### config.mk
export PLATFORM = asap7
export DESIGN_NAME = mips_multicycle_ctrl
export DESIGN_NICKNAME = d
export VERILOG_FILES = /design/src/rtl/mips_multicycle_ctrl.sv
export SDC_FILE = /design/constraint.sdc
export NUM_CORES = 1
export LEC_CHECK = 0
export BUFFER_PORTS_ARGS = -buffer_cell BUFx4_ASAP7_75t_R
export CAP_MARGIN = 20
export CORE_UTILIZATION = 59
export CORNER = WC
export CTS_CLUSTER_SIZE = 8
export DETAILED_ROUTE_END_ITERATION = 16
export GPL_ROUTABILITY_DRIVEN = 1
export GPL_TIMING_DRIVEN = 0
export HOLD_SLACK_MARGIN = 15.0
export PLACE_DENSITY_LB_ADDON = 0.1
export SLEW_MARGIN = 0
export SYNTH_ARGS = -nofsm -noshare
export SYNTH_HDL_FRONTEND = slang
export SYNTH_SLANG_ARGS = --single-unit
### constraint.sdc
# times in ps, capacitances in fF
create_clock -name clk -period 690 [get_ports clk]
set_input_delay 172.5 -clock clk [delete_from_list [all_inputs] [get_ports clk]]
set_output_delay 172.5 -clock clk [all_outputs]
set_load 2 [all_outputs]
### src/rtl/mips_multicycle_ctrl.sv
// Multicycle MIPS control FSM: sequences fetch/decode/execute/memory/writeback,
// drives datapath selects and enables, counts retired instructions, traps on bad encodings.
module mips_multicycle_ctrl (
    input  logic        clk,
    input  logic        rst,
    input  logic [5:0]  opcode,
    input  logic [5:0]  funct,
    input  logic        zero,
    input  logic        mem_ready,
    output logic        mem_req,
    output logic        mem_we,
    output logic        iord,
    output logic        ir_write,
    output logic        pc_write,
    output logic        reg_write,
    output logic [1:0]  pc_src,
    output logic [1:0]  alu_src_a,
    output logic [1:0]  alu_src_b,
    output logic        imm_zext,
    output logic [2:0]  alu_ctrl,
    output logic [1:0]  reg_dst,
    output logic [1:0]  mem_to_reg,
    output logic        illegal,
    output logic [31:0] instret
);
    localparam int unsigned CNT_W = 32;

    localparam logic [5:0] OP_RTYPE = 6'h00;
    localparam logic [5:0] OP_J     = 6'h02;
    localparam logic [5:0] OP_JAL   = 6'h03;
    localparam logic [5:0] OP_BEQ   = 6'h04;
    localparam logic [5:0] OP_BNE   = 6'h05;
    localparam logic [5:0] OP_ADDI  = 6'h08;
    localparam logic [5:0] OP_SLTI  = 6'h0A;
    localparam logic [5:0] OP_ANDI  = 6'h0C;
    localparam logic [5:0] OP_ORI   = 6'h0D;
    localparam logic [5:0] OP_LUI   = 6'h0F;
    localparam logic [5:0] OP_LW    = 6'h23;
    localparam logic [5:0] OP_SW    = 6'h2B;

    localparam logic [5:0] FN_SLL = 6'h00;
    localparam logic [5:0] FN_SRL = 6'h02;
    localparam logic [5:0] FN_JR  = 6'h08;
    localparam logic [5:0] FN_ADD = 6'h20;
    localparam logic [5:0] FN_SUB = 6'h22;
    localparam logic [5:0] FN_AND = 6'h24;
    localparam logic [5:0] FN_OR  = 6'h25;
    localparam logic [5:0] FN_SLT = 6'h2A;

    localparam logic [2:0] ALU_ADD = 3'd0;
    localparam logic [2:0] ALU_SUB = 3'd1;
    localparam logic [2:0] ALU_AND = 3'd2;
    localparam logic [2:0] ALU_OR  = 3'd3;
    localparam logic [2:0] ALU_SLT = 3'd4;
    localparam logic [2:0] ALU_SLL = 3'd5;
    localparam logic [2:0] ALU_SRL = 3'd6;
    localparam logic [2:0] ALU_LUI = 3'd7;

    typedef enum logic [3:0] {
        S_FETCH, S_DECODE, S_EXEC_R, S_EXEC_I, S_ALU_WB, S_MEM_ADDR, S_MEM_RD,
        S_MEM_WB, S_MEM_WR, S_BRANCH, S_JUMP, S_JAL, S_JR, S_TRAP
    } state_t;

    state_t            r_state;
    state_t            w_next;
    logic [CNT_W-1:0]  r_instret;
    logic              w_retire;
    logic              w_r_ok;
    logic [2:0]        w_r_alu;
    logic              w_i_ok;
    logic [2:0]        w_i_alu;
    logic              w_mem_req;
    logic              w_mem_we;
    logic              w_ir_write;
    logic              w_pc_write;
    logic              w_reg_write;
    logic              w_illegal;

    // R-type funct decode (jr handled separately)
    always_comb begin
        w_r_ok  = 1'b1;
        w_r_alu = ALU_ADD;
        case (funct)
            FN_ADD:  w_r_alu = ALU_ADD;
            FN_SUB:  w_r_alu = ALU_SUB;
            FN_AND:  w_r_alu = ALU_AND;
            FN_OR:   w_r_alu = ALU_OR;
            FN_SLT:  w_r_alu = ALU_SLT;
            FN_SLL:  w_r_alu = ALU_SLL;
            FN_SRL:  w_r_alu = ALU_SRL;
            default: w_r_ok  = 1'b0;
        endcase
    end

    // I-type ALU opcode decode
    always_comb begin
        w_i_ok  = 1'b1;
        w_i_alu = ALU_ADD;
        case (opcode)
            OP_ADDI: w_i_alu = ALU_ADD;
            OP_ANDI: w_i_alu = ALU_AND;
            OP_ORI:  w_i_alu = ALU_OR;
            OP_SLTI: w_i_alu = ALU_SLT;
            OP_LUI:  w_i_alu = ALU_LUI;
            default: w_i_ok  = 1'b0;
        endcase
    end

    always_ff @(posedge clk) begin
        if (rst) begin
            r_state   <= S_FETCH;
            r_instret <= '0;
        end else begin
            r_state <= w_next;
            if (w_retire) r_instret <= r_instret + CNT_W'(1);
        end
    end

    always_comb begin
        w_next      = r_state;
        w_retire    = 1'b0;
        w_mem_req   = 1'b0;
        w_mem_we    = 1'b0;
        iord        = 1'b0;
        w_ir_write  = 1'b0;
        w_pc_write  = 1'b0;
        w_reg_write = 1'b0;
        pc_src      = 2'd0;
        alu_src_a   = 2'd0;
        alu_src_b   = 2'd0;
        imm_zext    = 1'b0;
        alu_ctrl    = ALU_ADD;
        reg_dst     = 2'd0;
        mem_to_reg  = 2'd0;
        w_illegal   = 1'b0;
        case (r_state)
            S_FETCH: begin
                w_mem_req = 1'b1;
                alu_src_b = 2'd1;
                if (mem_ready) begin
                    w_ir_write = 1'b1;
                    w_pc_write = 1'b1;
                    w_next     = S_DECODE;
                end
            end
            S_DECODE: begin
                alu_src_b = 2'd3;
                if (opcode == OP_RTYPE) begin
                    if (funct == FN_JR) w_next = S_JR;
                    else if (w_r_ok)    w_next = S_EXEC_R;
                    else                w_next = S_TRAP;
                end else if (opcode == OP_LW || opcode == OP_SW) begin
                    w_next = S_MEM_ADDR;
                end else if (opcode == OP_BEQ || opcode == OP_BNE) begin
                    w_next = S_BRANCH;
                end else if (w_i_ok) begin
                    w_next = S_EXEC_I;
                end else if (opcode == OP_J) begin
                    w_next = S_JUMP;
                end else if (opcode == OP_JAL) begin
                    w_next = S_JAL;
                end else begin
                    w_next = S_TRAP;
                end
            end
            S_EXEC_R: begin
                alu_src_a = (funct == FN_SLL || funct == FN_SRL) ? 2'd2 : 2'd1;
                alu_ctrl  = w_r_alu;
                w_next    = S_ALU_WB;
            end
            S_EXEC_I: begin
                alu_src_a = 2'd1;
                alu_src_b = 2'd2;
                imm_zext  = (opcode == OP_ANDI || opcode == OP_ORI);
                alu_ctrl  = w_i_alu;
                w_next    = S_ALU_WB;
            end
            S_ALU_WB: begin
                w_reg_write = 1'b1;
                reg_dst     = (opcode == OP_RTYPE) ? 2'd1 : 2'd0;
                w_retire    = 1'b1;
                w_next      = S_FETCH;
            end
            S_MEM_ADDR: begin
                alu_src_a = 2'd1;
                alu_src_b = 2'd2;
                w_next    = (opcode == OP_LW) ? S_MEM_RD : S_MEM_WR;
            end
            S_MEM_RD: begin
                w_mem_req = 1'b1;
                iord      = 1'b1;
                if (mem_ready) w_next = S_MEM_WB;
            end
            S_MEM_WB: begin
                w_reg_write = 1'b1;
                mem_to_reg  = 2'd1;
                w_retire    = 1'b1;
                w_next      = S_FETCH;
            end
            S_MEM_WR: begin
                w_mem_req = 1'b1;
                w_mem_we  = 1'b1;
                iord      = 1'b1;
                if (mem_ready) begin
                    w_retire = 1'b1;
                    w_next   = S_FETCH;
                end
            end
            S_BRANCH: begin
                alu_src_a  = 2'd1;
                alu_ctrl   = ALU_SUB;
                pc_src     = 2'd1;
                w_pc_write = (opcode == OP_BEQ) ? zero : !zero;
                w_retire   = 1'b1;
                w_next     = S_FETCH;
            end
            S_JUMP, S_JAL: begin
                pc_src     = 2'd2;
                w_pc_write = 1'b1;
                if (r_state == S_JAL) begin
                    w_reg_write = 1'b1;
                    reg_dst     = 2'd2;
                    mem_to_reg  = 2'd2;
                end
                w_retire   = 1'b1;
                w_next     = S_FETCH;
            end
            // rs | r0 through the ALU yields the jump register value
            S_JR: begin
                alu_src_a  = 2'd1;
                alu_ctrl   = ALU_OR;
                w_pc_write = 1'b1;
                w_retire   = 1'b1;
                w_next     = S_FETCH;
            end
            S_TRAP: w_illegal = 1'b1;
            default: w_next = S_FETCH;
        endcase
    end

    // Reset masks every side effect regardless of the current state
    assign mem_req   = w_mem_req   & ~rst;
    assign mem_we    = w_mem_we    & ~rst;
    assign ir_write  = w_ir_write  & ~rst;
    assign pc_write  = w_pc_write  & ~rst;
    assign reg_write = w_reg_write & ~rst;
    assign illegal   = w_illegal   & ~rst;
    assign instret   = r_instret;
endmodule

==> run metrics, run 1 <==
Worst VDD drop 0.001448 V; Worst Setup End Kind output port; Mapped Nets 346; period utilisation layout 0.9692; minimum clock period after layout 668.7 ps; post-route DRC violation count 0; synthesized area per cell 0.1126 um2; Vias/cell 6.911; Worst Path Arrival 496 ps; Clk pin slew, worst setup/hold paths 58 ps; I/O Buffers 67; vias in the first global route 3045; Cell Area, Synth 37.15 um2; clock sinks 36; Layout area overhead 25.67%; Hold WC Path Type flip-flop to flip-flop; initial core utilization 0.6018; final hold viol count 0; Switching Fraction 0.3576; First DRT Iteration DRCs 67; largest net degree at the start of global routing 12; total wire length 776 um; Yosys reg bits 36; setup TNS 0 ps; share of cells above drive strength 1 0.4198; Worst Tran Pin Value 104.0 ps; Distinct cells, synth 32; warnings from Yosys 1; Power Total 193.1 uW; Final Skew 10.55 ps; Nets 420; Post-Syn Instances 330; first-pass GRT wire length 1.279 mm; Die Width 9.935 um; Max FO, Critical Path 4; Psw 69.05 uW; die area 98.70 um2; Synth area leader DFFHQNx1; Reg power frac 0.298; setup violators final 0; All-Layer GR Usage 0.09674; Pint 123.3 uW; Pleak 0.7440 uW; Clock Power Share 0.193; Crit Path Category input port to output port; most frequent cells in the layout BUFx4 (67), INVx1 (53), AND3x1 (37); GP Congestion 0.5351; Startpoint Class input port; Clk Latency, worst-skew pair 82 ps; grt ovf 0; Antenna Cells 0; synth top area cells DFFHQNx1 (28%), AND3x1 (8.9%), INVx1 (6.2%); drt wl/cell 1.676 um; # IOs 69; Root Buffer BUFx2; Slew HR 0.6750; Max Buffers Root-to-Sink 2; CTS tree built; Final HPWL DP 610.8 um; via count 3200; H-Tree Depth 2; run status finished clean; Slew Viols, Final 0; commonest non-fill, non-tap cell in the layout BUFx4; die height 9.935 um; unrepaired setup endpoints after global routing no; share of the synthesized area in the top cell type 0.2826; Site Rows 29; Max-cap violations 0; Power Density 4137 mW/mm2; logic gate share of total power 0.509; cts bufs inserted 5; sequential element share of the synthesized area 0.2826; core area 61.73 um2; CP Data Required Time 518 ps; Post-DRT Antenna Nets 0; DR pass1 iterations 3; Fmax achieved 1495 MHz
## sequential cells by signal (all words and copies together), names as in the netlist
name / count
instret: 32
r_state: 4
## what timing repair did
item	CTS	global route
setup buffers	0	0
endpoints found under the setup margin	0	1
resized for setup	0	1
hold buffers	0	0
## per-stage QoR
step	hold WS [ps]	area, um2	instances	util	setup slack [ps]
floorplan	86.56	37.15	330	-	100.7
global placement	91.52	45.68	455	0.7400	21.86
detailed placement	91.80	45.68	455	0.7400	22.38
CTS	92.00	46.67	463	0.7560	9.214
global route	95.66	46.69	463	0.7563	5.140
finish	91.44	46.69	463	0.7563	21.28
## power groups by stage
stage	Sequential, uW	Clock (uW)	Combinational, uW
after floorplan	59.2	0	74.3
after global placement	59.6	0	96.9
after detailed placement	59.8	0	97.5
after CTS	57.6	37.2	97.9
after global routing	57.8	38.5	102
final	57.6	37.3	98.3
## cells in the mapped netlist, drive strengths merged
cell type  count
AND4          10
OR3           19
DFFHQN        36
AO32           7
AND3          38
NOR2           6
OR5           10
NAND2         10
OR2           13
AOI211         2
AO211          1
XOR2           2
BUF           21
AND2          23
OAI21         10
OR4           18
OA211          2
AND5           2
OA21          12
INV           54
AO221          1
AOI21          9
XNOR2         14
AO21          10
## metal layers
layer	wire length [um]	share of wire	up-vias	track usage
M5	26	0.034	0	0.02761
M6	0	0	0	0
M4	77	0.099	43	0.03888
M1	-	-	1285	-
M7	0	0	-	0
M2	272	0.35	1674	0.1955
M3	399	0.51	198	0.2063
## layout make-up
cell class	instances	area [um2]
Buffer	21	1.618
Inverter	54	2.377
Tap cell	58	1.691
Fill cell	352	15.05
Timing Repair Buffer	67	6.838
Sequential cell	36	10.50
Clock buffer	8	0.9914
Multi-Input combinational cell	219	22.67
## cell families (layout without fill, tap and decap cells)
kind of cell,Yosys count,after routing,share of synthesized area
AND/OR/NAND/NOR,149,149,0.3764
buffers and inverters,75,150,0.1075
AO/OA/AOI/OAI,54,54,0.1641
flip-flops,36,36,0.2826
XOR/XNOR,16,16,0.06947
## worst paths after layout
| kind | startpoint | slack [ps] | depth (start not counted) | to |
|---|---|---|---|---|
| worst max-delay path | opcode[5] | 21 | 8 | pc_write |
| worst min-delay path | instret[6] | 91 | 1 | instret[6] |
| worst max register to register | instret[11] | 156 | 7 | instret[26] |
| worst min register to register | instret[6] | 91 | 1 | instret[6] |
## critical path, cell delays in order
cell and delay, ps:
BUFx4 36, OR2x2 42, OR4x1 64, OR2x2 41, XOR2x2 40, AO21x1 30, AND2x2 29, BUFx4 41
Note: power is estimated with default switching activity, not from simulation.
==> run 2: changes to the inputs <==
--- a/config.mk
+++ b/config.mk
@@ -6,15 +6,15 @@
 export NUM_CORES = 1
 export LEC_CHECK = 0
 export BUFFER_PORTS_ARGS = -buffer_cell BUFx4_ASAP7_75t_R
-export CAP_MARGIN = 20
 export CORE_UTILIZATION = 59
 export CORNER = WC
+export CTS_BUF_LIST = BUFx16f_ASAP7_75t_R
 export CTS_CLUSTER_SIZE = 8
 export DETAILED_ROUTE_END_ITERATION = 16
 export GPL_ROUTABILITY_DRIVEN = 1
 export GPL_TIMING_DRIVEN = 0
 export HOLD_SLACK_MARGIN = 15.0
-export PLACE_DENSITY_LB_ADDON = 0.1
+export PLACE_DENSITY_LB_ADDON = 0.2
 export SLEW_MARGIN = 0
 export SYNTH_ARGS = -nofsm -noshare
 export SYNTH_HDL_FRONTEND = slang
==> run metrics, run 2 (same netlist as run 1, synthesis figures left out) <==
minimum clock period after layout 670.0 ps (was 668.7 ps); GP Congestion 0.5379 (was 0.5351); Nets 420 (unchanged); Post-DRT Antenna Nets 0 (unchanged); Vias/cell 6.976 (was 6.911); Die Width 9.935 um (unchanged); final hold slack 91.79 ps (was 91.44 ps); Antenna Cells 0 (unchanged); Worst Path Arrival 498 ps (was 496 ps); run status finished clean (unchanged); Switching Fraction 0.3257 (was 0.3576); CTS tree built (unchanged); Clk Latency, worst-skew pair 56 ps (was 82 ps); post_cts resized 0 (unchanged); share of cells above drive strength 1 0.4148 (was 0.4198); # IOs 69 (unchanged); final hold viol count 0 (unchanged); Fmax achieved 1493 MHz (was 1495 MHz); via count 3230 (was 3200); Pint 151.1 uW (was 123.3 uW); Clk pin slew, worst setup/hold paths 15 ps (was 58 ps); Max FO, Critical Path 4 (unchanged); grt ovf 0 (unchanged); # placed instances 455 (unchanged); clock sinks 36 (unchanged); Worst Setup End Kind output port (unchanged); setup TNS 0 ps (unchanged); period utilisation layout 0.9710 (was 0.9692); die height 9.935 um (unchanged); Final HPWL DP 604.6 um (was 610.8 um); post-route DRC violation count 0 (unchanged); vias in the first global route 3041 (was 3045); Worst Tran Pin Value 109.3 ps (was 104.0 ps); setup violators final 0 (unchanged); logic gate share of total power 0.439 (was 0.509); Clock Power Share 0.301 (was 0.193); Startpoint Class input port (unchanged); core area 61.73 um2 (unchanged); commonest non-fill, non-tap cell in the layout BUFx4 (unchanged); first-pass GRT wire length 1.283 mm (was 1.279 mm); unrepaired setup endpoints after global routing no (unchanged); drt wl/cell 1.721 um (was 1.676 um); total wire length 797 um (was 776 um); Root Buffer BUFx16f (was BUFx2); initial core utilization 0.6018 (unchanged); Post-Layout Cell Count 463 (unchanged); Layout area overhead 28.41% (was 25.67%); max reg flops 32 (unchanged); DR pass1 iterations 3 (unchanged); die area 98.70 um2 (unchanged); largest net degree at the start of global routing 12 (unchanged); Slew HR 0.6585 (was 0.6750); cts bufs inserted 5 (unchanged); Max-cap violations 0 (unchanged); Power Density 4722 mW/mm2 (was 4137 mW/mm2); Psw 73.36 uW (was 69.05 uW); H-Tree Depth 2 (unchanged); Final Skew 4.009 ps (was 10.55 ps); Worst VDD drop 0.001747 V (was 0.001448 V); most frequent cells in the layout BUFx4 (67), INVx1 (54), AND3x1 (38) (was BUFx4 (67), INVx1 (53), AND3x1 (37)); CP Data Required Time 518 ps (about the same); Crit Path Category input port to output port (unchanged); Site Rows 29 (unchanged); postcts setup bufs 0 (unchanged); All-Layer GR Usage 0.09775 (was 0.09674); Hold WC Path Type flip-flop to flip-flop (unchanged); Reg power frac 0.260 (was 0.298); Slew Viols, Final 0 (unchanged); I/O Buffers 67 (unchanged); Max Buffers Root-to-Sink 2 (unchanged); First DRT Iteration DRCs 61 (was 67); Pleak 0.7692 uW (was 0.7440 uW); hold_buf cts 0 (unchanged)
## run 2: path summary, 6_finish.rpt
| check | start | slack [ps] | depth (start not counted) | to |
|---|---|---|---|---|
| worst max-delay path | opcode[5] | 20 | 8 | pc_write |
| worst min-delay path | instret[6] | 92 | 1 | instret[6] |
| worst max register to register | r_state[3] | 159 | 8 | instret[4] |
| worst min register to register | instret[6] | 92 | 1 | instret[6] |
## run 2: area by class of cell
cell class,count,area (um2)
multi-input combinational,219,22.66
fill,334,14.03
sequential,36,10.50
timing repair buffer,67,6.838
inverter,54,2.377
clock buffer,6,1.925
tap,58,1.691
buffer,21,1.618
clock inverter,2,0.1021
## run 2: layer usage
metal	track usage	routed length, um
M3	0.2137	413
M4	0.03267	84
M2	0.1999	273
M6	0	0
M7	0	0
M5	0.02502	25
## run 2: worst max-delay path, cell delays in order
cell,delay [ps]
BUFx4,36
OR2x2,42
OR4x1,65
OR2x2,41
XOR2x2,40
AO21x1,30
AND2x2,28
BUFx4,41
## run 2: power groups by stage
| stage | Sequential (uW) | Combinational, uW | Clock (uW) |
|---|---|---|---|
| after floorplan | 59.2 | 74.3 | 0 |
| after global placement | 59.6 | 96.7 | 0 |
| after detailed placement | 59.7 | 97.1 | 0 |
| after CTS | 58.5 | 98.3 | 67.6 |
| after global routing | 58.7 | 103 | 69.2 |
| final | 58.5 | 98.9 | 67.8 |
## run 2: per-stage QoR
stage	setup WS [ps]	cell area, um2	power (uW)	utilization
after floorplan	100.7	37.15	133.5	-
after global placement	21.92	45.68	156.3	0.7400
after detailed placement	19.09	45.68	156.8	0.7400
after CTS	20.52	47.71	224.4	0.7728
after global routing	13.59	47.71	230.5	0.7728
final	19.99	47.71	225.2	0.7728
